[config.mk]
export PLATFORM = asap7
export DESIGN_NAME = y_sram_rr_arbiter
export DESIGN_NICKNAME = d
export VERILOG_FILES = /design/src/rtl/y_sram_rr_arbiter.sv
export SDC_FILE = /design/constraint.sdc
export NUM_CORES = 1
export LEC_CHECK = 0
export BUFFER_PORTS_ARGS = -buffer_cell BUFx2_ASAP7_75t_R
export CAP_MARGIN = 20
export CORE_AREA = 1 1 49.2 49.4
export CORNER = TC
export DETAILED_ROUTE_END_ITERATION = 16
export DIE_AREA = 0 0 50.2 50.4
export GPL_ROUTABILITY_DRIVEN = 0
export SETUP_SLACK_MARGIN = 15.0
export SLEW_MARGIN = 20
export SYNTH_ARGS = -nofsm -noshare
export SYNTH_HDL_FRONTEND = slang
export SYNTH_SLANG_ARGS = --single-unit
[constraint.sdc]
# times in ps, capacitances in fF
create_clock -name clock -period 297 [get_ports clock]
set_input_delay 14.85 -clock clock [delete_from_list [all_inputs] [get_ports clock]]
set_output_delay 14.85 -clock clock [all_outputs]
set_load 10 [all_outputs]
[src/rtl/y_sram_rr_arbiter.sv]
// y_sram_rr_arbiter
// Round-robin arbiter for one dual-read/single-write Y SRAM port set shared by
// NUM_CH requesters. A grant is held until the owner pulses done or the
// watchdog expires, followed by one turnaround cycle with no grant.
//
// Ports:
//   clock             sole clock, rising edge
//   reset             synchronous active-low reset
//   in_req            per-channel level request
//   in_done           per-channel release pulse (only the owner's counts)
//   in_rdAddr1/2      per-channel read addresses, channel k at [k*ADDR_W +: ADDR_W]
//   in_we             per-channel write enable
//   in_wrAddr         per-channel write address
//   in_wrData         per-channel write data, channel k at [k*DATA_W +: DATA_W]
//   op_grant          registered one-hot grant
//   op_yReadAddress1/2, op_yWriteEnable, op_yWriteAddress, op_writeData
//                     SRAM port, routed from the granted channel
//   op_busy           high while a channel owns the bus
//   op_timeoutErr     one-cycle pulse on a watchdog release
//   op_errCh          channel of the last watchdog release, sticky until reset
module y_sram_rr_arbiter #(
    parameter int unsigned       NUM_CH    = 4,
    parameter int unsigned       ADDR_W    = 11,
    parameter int unsigned       DATA_W    = 256,
    parameter int unsigned       TIMEOUT   = 1023,
    parameter logic [ADDR_W-1:0] IDLE_ADDR = '1
) (
    input  logic                     clock,
    input  logic                     reset,
    input  logic [NUM_CH-1:0]        in_req,
    input  logic [NUM_CH-1:0]        in_done,
    input  logic [NUM_CH*ADDR_W-1:0] in_rdAddr1,
    input  logic [NUM_CH*ADDR_W-1:0] in_rdAddr2,
    input  logic [NUM_CH-1:0]        in_we,
    input  logic [NUM_CH*ADDR_W-1:0] in_wrAddr,
    input  logic [NUM_CH*DATA_W-1:0] in_wrData,
    output logic [NUM_CH-1:0]        op_grant,
    output logic [ADDR_W-1:0]        op_yReadAddress1,
    output logic [ADDR_W-1:0]        op_yReadAddress2,
    output logic                     op_yWriteEnable,
    output logic [ADDR_W-1:0]        op_yWriteAddress,
    output logic [DATA_W-1:0]        op_writeData,
    output logic                     op_busy,
    output logic                     op_timeoutErr,
    output logic [2:0]               op_errCh
);

    // Counter only needs to reach TIMEOUT-1.
    localparam int unsigned    CntW   = (TIMEOUT > 1) ? $clog2(TIMEOUT) : 1;
    localparam logic [CntW-1:0] CntMax = CntW'((TIMEOUT > 0) ? TIMEOUT - 1 : 0);

    typedef enum logic [1:0] {StIdle, StGrant, StRelease} state_e;

    state_e            state_q, state_d;
    logic [NUM_CH-1:0] grant_q, grant_d;
    logic [2:0]        ptr_q, ptr_d;
    logic [CntW-1:0]   cnt_q, cnt_d;
    logic              err_q, err_d;
    logic [2:0]        err_ch_q, err_ch_d;

    logic              any_req;
    logic [2:0]        sel;
    logic [NUM_CH-1:0] sel_onehot;
    logic [2:0]        g_idx;
    logic              owner_done;

    // Rotating priority: first requester at or after ptr+1, wrapping.
    always_comb begin
        int unsigned idx;
        any_req    = 1'b0;
        sel        = '0;
        sel_onehot = '0;
        idx        = 0;
        for (int unsigned i = 1; i <= NUM_CH; i++) begin
            idx = (int'(ptr_q) + i) % NUM_CH;
            if (!any_req && in_req[idx]) begin
                any_req         = 1'b1;
                sel             = 3'(idx);
                sel_onehot[idx] = 1'b1;
            end
        end
    end

    always_comb begin
        g_idx = '0;
        for (int unsigned k = 0; k < NUM_CH; k++) begin
            if (grant_q[k]) g_idx = 3'(k);
        end
    end

    // Done from a non-owner is masked off here.
    assign owner_done = |(in_done & grant_q);

    // State register.
    always_ff @(posedge clock) begin
        if (!reset) begin
            state_q  <= StIdle;
            grant_q  <= '0;
            ptr_q    <= 3'(NUM_CH - 1);
            cnt_q    <= '0;
            err_q    <= 1'b0;
            err_ch_q <= '0;
        end else begin
            state_q  <= state_d;
            grant_q  <= grant_d;
            ptr_q    <= ptr_d;
            cnt_q    <= cnt_d;
            err_q    <= err_d;
            err_ch_q <= err_ch_d;
        end
    end

    // Next-state logic.
    always_comb begin
        state_d  = state_q;
        grant_d  = grant_q;
        ptr_d    = ptr_q;
        cnt_d    = cnt_q;
        err_d    = 1'b0;
        err_ch_d = err_ch_q;
        unique case (state_q)
            // RELEASE arbitrates with the already-updated pointer, so a
            // pending request is granted straight away without visiting IDLE.
            StIdle, StRelease: begin
                if (any_req) begin
                    state_d = StGrant;
                    grant_d = sel_onehot;
                    cnt_d   = '0;
                end else begin
                    state_d = StIdle;
                    grant_d = '0;
                end
            end
            StGrant: begin
                if (owner_done) begin
                    // Done wins over a simultaneous watchdog expiry.
                    state_d = StRelease;
                    grant_d = '0;
                    ptr_d   = g_idx;
                end else if (TIMEOUT != 0 && cnt_q == CntMax) begin
                    state_d  = StRelease;
                    grant_d  = '0;
                    ptr_d    = g_idx;
                    err_d    = 1'b1;
                    err_ch_d = g_idx;
                end else begin
                    cnt_d = cnt_q + 1'b1;
                end
            end
            default: begin
                state_d = StIdle;
                grant_d = '0;
            end
        endcase
    end

    // Outputs: AND-OR mux on the registered one-hot grant.
    always_comb begin
        op_grant         = grant_q;
        op_busy          = (state_q == StGrant);
        op_timeoutErr    = err_q;
        op_errCh         = err_ch_q;
        op_yReadAddress1 = IDLE_ADDR;
        op_yReadAddress2 = IDLE_ADDR;
        op_yWriteAddress = IDLE_ADDR;
        op_yWriteEnable  = 1'b0;
        op_writeData     = '0;
        for (int unsigned k = 0; k < NUM_CH; k++) begin
            if (grant_q[k]) begin
                op_yReadAddress1 = in_rdAddr1[k*ADDR_W +: ADDR_W];
                op_yReadAddress2 = in_rdAddr2[k*ADDR_W +: ADDR_W];
                op_yWriteAddress = in_wrAddr[k*ADDR_W +: ADDR_W];
                op_yWriteEnable  = in_we[k];
                op_writeData     = in_wrData[k*DATA_W +: DATA_W];
            end
        end
    end

endmodule

* Word-level counts from Yosys, hierarchy flattened
Index checks and enable logic that the tools add are counted.
Storage, ports and cells: register bits 22, input port bits 1170, output and inout bits 299, word-level logic and storage cells 114
Operators by class: add/subtract/negate cells 5, $lt $le $gt $ge 8, equal/unequal tests 7, mux-type cells 62, bitwise gates (word level) 7, reductions and logical operators 19
Operators with widths (number):
- $mux 256 | 4
- $mux 11 | 12
- $mux 10 | 3
- $mux 4 | 7
- $pmux 10 s2 | 1
- $mux 1 | 19
- $lt 2x3->1 const B | 4
- $or 4x4->4 | 3
- $add 10x1->10 const B | 1
- $eq 10x10->1 const B | 1
- $bmux 1 s2 | 4
- $demux 1 s2 | 4
- $ge 2x1->1 const B | 4
- $mux 2 | 4
- $pmux 4 s2 | 1
- $logic_and 1x1->1 | 7
- $mux 3 | 2
- $ne 2x2->1 const B | 3
- $reduce_or 6->1 | 1
- $add 2x1->2 const B | 2
- $add 2x2->2 const B | 2
- $and 4x4->4 | 1
- $pmux 2 s2 | 1
- $reduce_and 4->1 | 1
- other kinds (11) | 16

* Longest topological paths before layout
Gate-level depths: netlist of the first run.
word-level depth 15, gate-level depth with buffers 8, gate-level depth less buffers 6

* Worst setup path before layout of the first run
No wires, ideal clock.
path type flip-flop to output port, start register grant_q[0] (netlist: op_grant[0]), end output op_writeData[225], data arrival time 293.4 ps, required time 282.2 ps, setup slack -11.3 ps, stages on the path, launching flop included 6, cells stage by stage DFFHQNx1 > INVx1 > AND4x1 > BUFx2 > BUFx2 > AO21x1
On the way: cells in the longest elaborated chain, start to end 4
Ends and longest elaborated chain:
- start: declaration | line 55 | logic [NUM_CH-1:0] grant_q, grant_d;
- start signal: assignment | line 105 | grant_q <= grant_d;
- $mux 256 (4 in series) | line 169 | if (grant_q[k]) begin
- end: declaration | line 42 | output logic [DATA_W-1:0] op_writeData,
Every way passes these cells.

* Worst setup path in the final report of the first run
start register grant_q[1] (netlist: op_grant[1]), end output op_writeData[139]
On the way: cells in the longest elaborated chain, start to end 3
Ends and longest elaborated chain (line):
- $mux 256 (3 in series) | 169
Every way passes these cells.

==> impl_metrics.env, run 1 <==
export IMPL_syn_area_sq_um=133
export IMPL_regArea_sq_um=6.15
export IMPL_cts_tree="done"
export IMPL_grt_pass1_vias=21500
export IMPL_clkSinkCount=21
export IMPL_cp_slowest_cell="DFFHQNx1"
export IMPL_antenna_cells_inserted=0
export IMPL_io_pin_count=1469
export IMPL_drt_wirelength_per_cell_um=7.18
export IMPL_relSlewSlack=0.526
export IMPL_multi_input_area_sq_um=117
export IMPL_die_area_sq_um=2530
export IMPL_grt_max_degree=59
export IMPL_hold_depth=4
export IMPL_clock_latency_ps=36
export IMPL_core_area_sq_um=2310
export IMPL_grt_pass1_wl_um=26300
export IMPL_synthTopCellsByArea="AO221x1, AO21x1, OA21x2, BUFx2, DFFHQNx1"
export IMPL_critPathCaptureType="output pin"
export IMPL_first_pass_iters=5
export IMPL_skew_ps=1.38
export IMPL_crit_chain="INVx5, AND2x4, BUFx6f, BUFx12f, AO221x1, OA21x2, AO21x2, BUFx4f"
export IMPL_syn_inst=1258
export IMPL_route_detailed_drc=0
export IMPL_crit_path_max_fanout=27
export IMPL_r2r_end="cnt_q[1]"
export IMPL_cap_violations=0
export IMPL_synth_cell_types=34
export IMPL_rrSetupSlack_ps=-33
export IMPL_postRouteAntennaNets=0
export IMPL_holdBufCountCts=0
export IMPL_peakVddDrop_uv=4310
export IMPL_ys_ff_latch=21
export IMPL_portBuffers=1467
export IMPL_wl_m3_um=8360
export IMPL_drtIter0Drc=847
export IMPL_synth_area_leader_cell="AO221x1"
export IMPL_failed_checks="setup timing"
export IMPL_cp_start_kind="register"
export IMPL_fin_nets=3879
export IMPL_clock_path_buffers=2
export IMPL_totalWireLength_um=22600
export IMPL_rsz0062_at_grt="true"
export IMPL_min_from="in_req[0]"
export IMPL_yosys_area_top_type_share=0.283
export IMPL_cts_made_buffers=3
export IMPL_dieWidth_um=50.2
export IMPL_fin_ws_ps=-68.6
export IMPL_status="finished with violations"
export IMPL_yosysWarnings=1
export IMPL_timing_fmax_mhz=2730
export IMPL_hold_viol=0
export IMPL_period_needed_ps=366
export IMPL_max_stage_delay_ps=65
export IMPL_rows=178
export IMPL_synth_nets=2428
export IMPL_routed_wl_m4_um=5240
export IMPL_power_density_nw_per_um2=7540
export IMPL_dp_hpwl_um=20700
export IMPL_min_period_over_period=1.23
export IMPL_grt_use_total=0.0995
export IMPL_grt_overflow_total=0
export IMPL_via_per_inst=7.99
export IMPL_num_vias=25200
export IMPL_top_layer_used="M7"
export IMPL_start_util=0.0575
export IMPL_ys_seq_area_frac=0.0460
export IMPL_root_buffer="BUFx16f"
export IMPL_min_to="op_grant[0]"
export IMPL_die_h_um=50.4
export IMPL_area_growth_pct=111
export IMPL_place_ws_ps=-51.5
export IMPL_rr_worst_depth=8
export IMPL_rr_startpoint="op_grant[3]"
export IMPL_crit_required_ps=282
export IMPL_m2Wirelength_um=5740
export IMPL_num_fill_cells=9036
export IMPL_setup_violations=307
export IMPL_critPathKind="register to output pin"
export IMPL_tightest_slew_ps=152
export IMPL_hold_path_class="input port to register"
export IMPL_clk_pin_slew_worst_paths_ps=11
export IMPL_syn_area_per_cell_sq_um=0.106
export IMPL_drive_above_1_share=0.832
export IMPL_arrival_ps=351
export IMPL_p_total_uw=2110
export IMPL_h_tree_depth=1
export IMPL_slew_violations=0
export IMPL_cellLeakagePower_uw=0.334
==> sequential cells by signal (all words and copies together) (netlist names) <==
name / flops
op_timeoutErr: 1
cnt_q: 10
ptr_q: 2
op_errCh: 2
op_grant: 4
state_q: 2
==> final cells by class <==
cell class,instances,share of cell area
inverter,21,0.00422
tap,446,0.0464
clock buffer,4,0.00416
timing repair buffer,1617,0.506
sequential,21,0.0220
tie,1,0.000156
multi-input combinational,1044,0.417
==> synth_stat cells <==
cell and number:
AND2x2 39, AND2x4 1, AND3x1 9, AND4x1 5
AND5x1 1, AO21x1 334, AO21x2 1, AO221x1 258
AO22x1 1, AO31x2 2, AO32x1 2, AO33x2 3
AOI21x1 3, AOI22x1 2, BUFx2 164, BUFx3 6
BUFx6f 1, DFFHQNx1 21, INVx1 19, INVx3 2
NAND2x1 11, NAND3x1 1, NOR2x1 9, OA211x2 40
OA21x2 259, OA31x2 3, OA33x2 2, OAI21x1 6
OR2x2 36, OR3x1 5, OR4x1 5, OR4x2 5
OR5x1 1, TIELOx1 1
==> worst max path at each step <==
stage	to	cells after the start	from
final	op_writeData[139]	8	op_grant[1]
after global routing	op_writeData[224]	8	op_grant[1]
after CTS	op_writeData[105]	8	op_grant[1]
after detailed placement	op_writeData[118]	7	op_grant[2]
after global placement	op_writeData[118]	7	op_grant[2]
after floorplan	op_writeData[225]	8	op_grant[1]
==> layer usage <==
layer,global-route usage,vias up
M7,0,-
M6,0.00195,14
M5,0.0789,60
M4,0.116,1041
M3,0.161,3517
M2,0.147,12600
M1,-,8029
==> metrics by stage <==
stage          setup TNS, ps  area (sq um)  utilization  hold WS [ps]  std cells
4_1_cts               -14475           266        0.115          24.6       3119
3_5_place_dp           -6297           256        0.110          64.7       3099
2_1_floorplan              0           136            -          37.9       1258
5_1_grt               -18875           280        0.121          27.7       3154
3_3_place_gp           -6479           256        0.110          62.8       3099
6_report              -14983           280        0.121          26.0       3154
==> where the power goes <==
| group | switching, uW | internal, uW | leakage [uW] |
|---|---|---|---|
| Combinational | 1100 | 806 | 0.328 |
| Sequential | 2.95 | 88.6 | 0.00472 |
| Clock | 33.8 | 84.1 | 0.00184 |
| Total | 1130 | 978 | 0.334 |
==> logic make-up after synthesis <==
family | after synthesis | synth area share
buffers and inverters | 192 | 0.102
other | 1 | 0.000329
flip-flops | 21 | 0.0460
AO/OA/AOI/OAI | 916 | 0.764
AND/OR/NAND/NOR | 128 | 0.0878
==> repair_timing <==
item / in CTS / in global routing
pin swaps: 10 / 31
gates resized for setup: 253 / 302
setup buffers: 5 / 15
endpoints found under the setup margin: 309 / 309
cloned: 11 / 20
==> cell usage in the layout (no fill, tap or decap), types with 40 or more instances in the layout <==
master / instances
BUFx2: 1279
OA21x2: 259
AO221x1: 243
AO21x2: 219
AO21x1: 116
BUFx6f: 112
BUFx3: 101
BUFx4f: 67
BUFx12f: 41
OA211x2: 40
==> worst max-delay path, delay by kind of cell, from the launching register on <==
family	cells	cell delay [ps]
buf+inv	4	102
compound gates	3	77
flops	1	65
simple gates	1	25
Note: power is estimated with default switching activity, not from simulation.
==> run 2, diff against run 1 <==
--- a/config.mk
+++ b/config.mk
@@ -7,10 +7,10 @@
 export LEC_CHECK = 0
 export BUFFER_PORTS_ARGS = -buffer_cell BUFx2_ASAP7_75t_R
 export CAP_MARGIN = 20
-export CORE_AREA = 1 1 49.2 49.4
+export CORE_AREA = 1 1 48.5 48.7
 export CORNER = TC
 export DETAILED_ROUTE_END_ITERATION = 16
-export DIE_AREA = 0 0 50.2 50.4
+export DIE_AREA = 0 0 49.5 49.7
 export GPL_ROUTABILITY_DRIVEN = 0
 export SETUP_SLACK_MARGIN = 15.0
 export SLEW_MARGIN = 20
==> constraint.sdc (replaced) <==
# times in ps, capacitances in fF
create_clock -name clock -period 310 [get_ports clock]
set_input_delay 15.5 -clock clock [delete_from_list [all_inputs] [get_ports clock]]
set_output_delay 15.5 -clock clock [all_outputs]
set_load 10 [all_outputs]
==> run 2 against run 1 <==
Net effect:
- the run still ends with setup timing unresolved
- routed wire length grew 9.5%
- setup slack gained 14 ps
- global-route usage grew 1.2 points
- total power grew 8.0%
- final cell count grew 2.4%
- clock skew grew 0.85 ps
- die area shrank 2.8%
- final area grew 12%
- first-iteration DRC count grew 4.1%
==> impl_metrics.env, run 2 (synthesized netlist as in run 1, its figures left out) <==
export IMPL_rsz0062_at_grt="true"
export IMPL_clock_path_buffers=2
export IMPL_mostFrequentLayoutCells="BUFx2, BUFx6f, OA21x2"
export IMPL_cp_num_cells=6
export IMPL_routed_wl_m4_um=6000
export IMPL_m2Wirelength_um=6280
export IMPL_rows=176
export IMPL_cts_made_buffers=3
export IMPL_crit_chain="BUFx6f, BUFx6f, BUFx16f, OA21x2, AO21x2, BUFx6f"
export IMPL_cpMostUsedCell="BUFx6f"
export IMPL_min_period_over_period=1.18
export IMPL_grt_use_total=0.111
export IMPL_h_tree_depth=1
export IMPL_cap_violations=0
export IMPL_die_h_um=49.7
export IMPL_cp_slowest_cell="DFFHQNx3"
export IMPL_max_stage_delay_ps=78
export IMPL_largest_register="cnt_q"
export IMPL_route_detailed_drc=0
export IMPL_status="finished with violations"
export IMPL_rr_startpoint="op_grant[2]"
export IMPL_start_util=0.0590
export IMPL_tightest_slew_ps=116
export IMPL_critPathKind="register to output pin"
export IMPL_place_ws_ps=-60.9
export IMPL_crit_required_ps=295
export IMPL_endpoint="op_writeData[73]"
export IMPL_io_pin_count=1469
export IMPL_num_vias=26700
export IMPL_slew_violations=0
export IMPL_holdBufCountCts=0
export IMPL_critPathCaptureType="output pin"
export IMPL_core_area_sq_um=2260
export IMPL_drt_wirelength_per_cell_um=7.68
export IMPL_grt_overflow_total=0
export IMPL_clock_latency_ps=37
export IMPL_grt_max_degree=56
export IMPL_skew_ps=2.22
export IMPL_dieWidth_um=49.5
export IMPL_area_growth_pct=135
export IMPL_cts_tree="done"
export IMPL_portBuffers=1467
export IMPL_timing_fmax_mhz=2740
export IMPL_totalWireLength_um=24800
export IMPL_r2r_end="cnt_q[5]"
export IMPL_die_area_sq_um=2460
export IMPL_postRouteAntennaNets=0
export IMPL_hold_viol=0
export IMPL_critPathBufInv=4
export IMPL_final_common_cell="BUFx2"
export IMPL_path_delay_family="buffers and inverters"
export IMPL_rr_worst_depth=12
export IMPL_fin_nets=3960
export IMPL_arrival_ps=350
export IMPL_period_needed_ps=365
export IMPL_wl_m3_um=9710
export IMPL_setup_violations=310
export IMPL_fin_ws_ps=-55.1
export IMPL_num_fill_cells=8812
export IMPL_via_per_inst=8.25
export IMPL_grt_pass1_vias=22400
export IMPL_clk_pin_slew_worst_paths_ps=11
export IMPL_hold_worst_slack_ps=27.0
export IMPL_first_pass_iters=6
export IMPL_root_buffer="BUFx16f"
export IMPL_crit_path_max_fanout=28
export IMPL_drive_above_1_share=0.839
export IMPL_relSlewSlack=0.637
export IMPL_peakVddDrop_uv=3730
export IMPL_failed_checks="setup timing"
export IMPL_power_density_nw_per_um2=7290
export IMPL_largest_register_ff_count=10
export IMPL_drtIter0Drc=882
export IMPL_cellLeakagePower_uw=0.417
export IMPL_rrSetupSlack_ps=-39
export IMPL_cp_start_kind="register"
export IMPL_critPathLaunch="op_grant[3]"
export IMPL_dp_hpwl_um=21800
export IMPL_p_total_uw=2280
export IMPL_hold_path_class="input port to register"
export IMPL_antenna_cells_inserted=0
export IMPL_grt_pass1_wl_um=28400
export IMPL_clkSinkCount=21
## run 2: cell type report
class	count	area, sq um	area share
flip-flops and latches	21	6.17	0.0197
tie cells	1	0.0437	0.000140
multi-input cells	1044	117	0.374
inverters	21	1.21	0.00387
repair buffers	1698	174	0.557
well taps	441	12.9	0.0411
clock buffers	4	1.17	0.00373
## run 2: worst min-delay path by stage
| stage | from | endpoint | slack (ps) | depth (start not counted) |
|---|---|---|---|---|
| final | in_req[0] | op_grant[0] | 27 | 4 |
| after detailed placement | in_req[0] | op_grant[0] | 67 | 4 |
| after CTS | in_req[0] | op_grant[0] | 27 | 4 |
| after global placement | in_req[0] | op_grant[0] | 65 | 4 |
| after global routing | in_req[0] | op_grant[0] | 27 | 4 |
| after floorplan | in_req[0] | op_grant[0] | 39 | 3 |
## run 2: stage by stage
step	TNS (ps)	instance area, sq um	cells	util
after global placement	-9431	254	3074	0.113
after floorplan	0	136	1258	-
after detailed placement	-10415	254	3074	0.113
after CTS	-12592	292	3170	0.129
final	-12680	313	3230	0.139
after global routing	-16215	313	3230	0.139
## run 2: timing repair
item / 4_1_cts / 5_1_grt
resized for setup: 782 / 412
endpoints found under the setup margin: 311 / 311
endpoints found under the hold margin: 0 / 0
setup buffers: 42 / 43
cloned: 50 / 25
pin swaps: 67 / 116
## run 2: worst reg2reg max path, stage by stage, from the launching register on
cell	delay (ps)
DFFHQNx2	68
BUFx6f	29
INVx11	11
BUFx6f	28
BUFx12f	16
BUFx12f	20
BUFx6f	19
AOI22x1	11
BUFx6f	22
AND3x4	41
BUFx6f	20
AO33x2	37
AO21x2	25
## run 2: metal layers
layer  vias up  GRT usage  share of wire
M6          12    0.00262         0.0065
M3        3951      0.192           0.39
M7           -          0       0.000081
M5          71     0.0655           0.11
M2       13300      0.167           0.25
M1        8190          -              -
M4        1139      0.135           0.24
## run 2: power by group
group	total [uW]	switching, uW	internal (uW)	leakage (uW)
logic	2080	1110	968	0.410
clock network	113	32.4	80.6	0.00184
registers	88.7	3.83	84.9	0.00478
==> run 3, diff against run 2 <==
--- a/config.mk
+++ b/config.mk
@@ -5,7 +5,7 @@
 export SDC_FILE = /design/constraint.sdc
 export NUM_CORES = 1
 export LEC_CHECK = 0
-export BUFFER_PORTS_ARGS = -buffer_cell BUFx2_ASAP7_75t_R
+export BUFFER_PORTS_ARGS = -buffer_cell BUFx3_ASAP7_75t_R
 export CAP_MARGIN = 20
 export CORE_AREA = 1 1 48.5 48.7
 export CORNER = TC
==> run 3 against run 2 <==
Net effect:
- the run still ends with setup timing unresolved
- final area fell by 3.4%
- critical endpoint is now op_writeData[63]
- sequential share of layout area rose by 0.069 points
- clock-buffer cell count did not move
- sequential power fell by 0.9%
- total power fell by 3.5%
- final cell count fell by 2.4%
- routed wire length fell by 3.9%
- clock power rose by 20%
- die area did not move
- sequential cell count did not move
- register-to-register slack improved by 34 ps
- largest power group unchanged
==> impl_metrics.env, run 3 (synthesized netlist as in run 1, its figures left out) <==
export IMPL_clkSinkCount=21
export IMPL_cp_start_kind="register"
export IMPL_arrival_ps=345
export IMPL_setup_violations=292
export IMPL_cap_violations=0
export IMPL_die_area_sq_um=2460
export IMPL_fin_nets=3882
export IMPL_clock_path_buffers=2
export IMPL_period_needed_ps=361
export IMPL_antenna_cells_inserted=0
export IMPL_hold_depth=2
export IMPL_crit_required_ps=295
export IMPL_totalWireLength_um=23800
export IMPL_grt_max_degree=70
export IMPL_cts_tree="done"
export IMPL_cp_slowest_cell="DFFHQNx1"
export IMPL_drtIter0Drc=941
export IMPL_grt_use_total=0.109
export IMPL_power_density_nw_per_um2=7280
export IMPL_timing_fmax_mhz=2770
export IMPL_skew_ps=2.20
export IMPL_final_common_cell="BUFx3"
export IMPL_root_buffer="BUFx16f"
export IMPL_rr_worst_depth=9
export IMPL_first_pass_iters=5
export IMPL_min_period_over_period=1.16
export IMPL_slew_violations=0
export IMPL_tightest_slew_ps=126
export IMPL_drive_above_1_share=0.835
export IMPL_postRouteAntennaNets=0
export IMPL_cellLeakagePower_uw=0.388
export IMPL_failed_checks="setup timing"
export IMPL_drt_wirelength_per_cell_um=7.56
export IMPL_io_pin_count=1469
export IMPL_portBuffers=1467
export IMPL_crit_path_max_fanout=20
export IMPL_start_util=0.0590
export IMPL_rsz0062_at_grt="true"
export IMPL_route_detailed_drc=0
export IMPL_hold_path_class="input port to register"
export IMPL_peakVddDrop_uv=3180
export IMPL_hold_worst_slack_ps=18.6
export IMPL_die_h_um=49.7
export IMPL_mostFrequentLayoutCells="BUFx3, OA21x2, AO221x1"
export IMPL_num_vias=25700
export IMPL_critPathKind="register to output pin"
export IMPL_fin_ws_ps=-50.9
export IMPL_clock_latency_ps=38
export IMPL_dp_hpwl_um=22000
export IMPL_largest_register="cnt_q"
export IMPL_cts_made_buffers=3
export IMPL_largest_register_ff_count=10
export IMPL_rows=176
export IMPL_clk_pin_slew_worst_paths_ps=12
export IMPL_area_growth_pct=127
export IMPL_postLayoutCellArea_sq_um=302
export IMPL_grt_pass1_wl_um=27800
export IMPL_relSlewSlack=0.607
export IMPL_holdBufCountCts=0
export IMPL_critPathCaptureType="output pin"
export IMPL_via_per_inst=8.14
export IMPL_max_stage_delay_ps=61
export IMPL_crit_chain="BUFx3, INVx6, BUFx12f, BUFx6f, BUFx12f, AO221x1, OA21x2, AO21x2, BUFx6f"
export IMPL_status="finished with violations"
export IMPL_hold_viol=0
export IMPL_grt_pass1_vias=22100
export IMPL_dieWidth_um=49.5
export IMPL_core_area_sq_um=2260
export IMPL_grt_overflow_total=0
export IMPL_dpl_cell_area_sq_um=278
export IMPL_h_tree_depth=1
run 3: changes by cell type in the layout (fill, tap and decap cells not counted), moves of 3 or more:
cell / change
AO221x1: -5
AO221x2: +5
BUFx12f: -67
BUFx16f: -11
BUFx2: -1176
BUFx3: +1256
BUFx4f: +36
BUFx6f: -112
BUFx8: -3
run 3: final cells by class:
type,count,area (sq um)
fillers,8983,1950
repair buffers,1620,164
multi-input cells,1044,117
well taps,441,12.9
flip-flops and latches,21,6.17
clock buffers,4,1.40
inverters,21,1.11
tie cells,1,0.0437
run 3: where the power goes:
| group | leakage [uW] | switching (uW) | internal [uW] | total, uW |
|---|---|---|---|---|
| registers | 0.00478 | 3.18 | 84.8 | 87.9 |
| clock network | 0.00225 | 36.3 | 99.5 | 136 |
| logic | 0.381 | 1070 | 908 | 1980 |
| total | 0.388 | 1110 | 1090 | 2200 |
run 3: per-stage QoR:
stage	utilization	TNS, ps	total power (uW)	worst slack, ps	instances
after CTS	0.132	-9700	2180	-47.5	3142
after floorplan	-	0	1100	13.1	1258
final	0.134	-10676	2200	-50.9	3152
after global routing	0.134	-14003	2250	-62.4	3152
after global placement	0.123	-4757	1920	-49.1	3113
after detailed placement	0.123	-4582	1920	-49.1	3113
run 3: repair_timing:
item                       in CTS  in global routing
pin swaps                      52                 16
setup endpoints to repair     290                303
setup buffers                  11                  5
gates cloned                   14                  5
gates resized for setup       441                 91
run 3: path summary, 6_finish.rpt:
check         startpoint               end  slack (ps)
max          op_grant[2]  op_writeData[63]         -51
min reg2reg  op_grant[0]       op_grant[0]          76
max reg2reg  op_grant[2]          cnt_q[9]          -5
min                reset     op_timeoutErr          19
run 3: worst max-delay path, delay by kind of cell, from the launching register on:
family	cells	cell delay, ps
DFF	1	61
buffers and inverters	6	137
AOI/OAI and AO/OA	3	96
run 3: layer usage:
metal / wire [um] / vias up / global-route usage / share of wire
M2: 6290 / 12900 / 0.171 / 0.26
M6: 56 / 6 / 0.00140 / 0.0024
M7: 3 / - / 0 / 0.00013
M5: 2870 / 46 / 0.0743 / 0.12
M4: 5450 / 1095 / 0.121 / 0.23
M1: - / 8035 / - / -
M3: 9150 / 3555 / 0.183 / 0.38
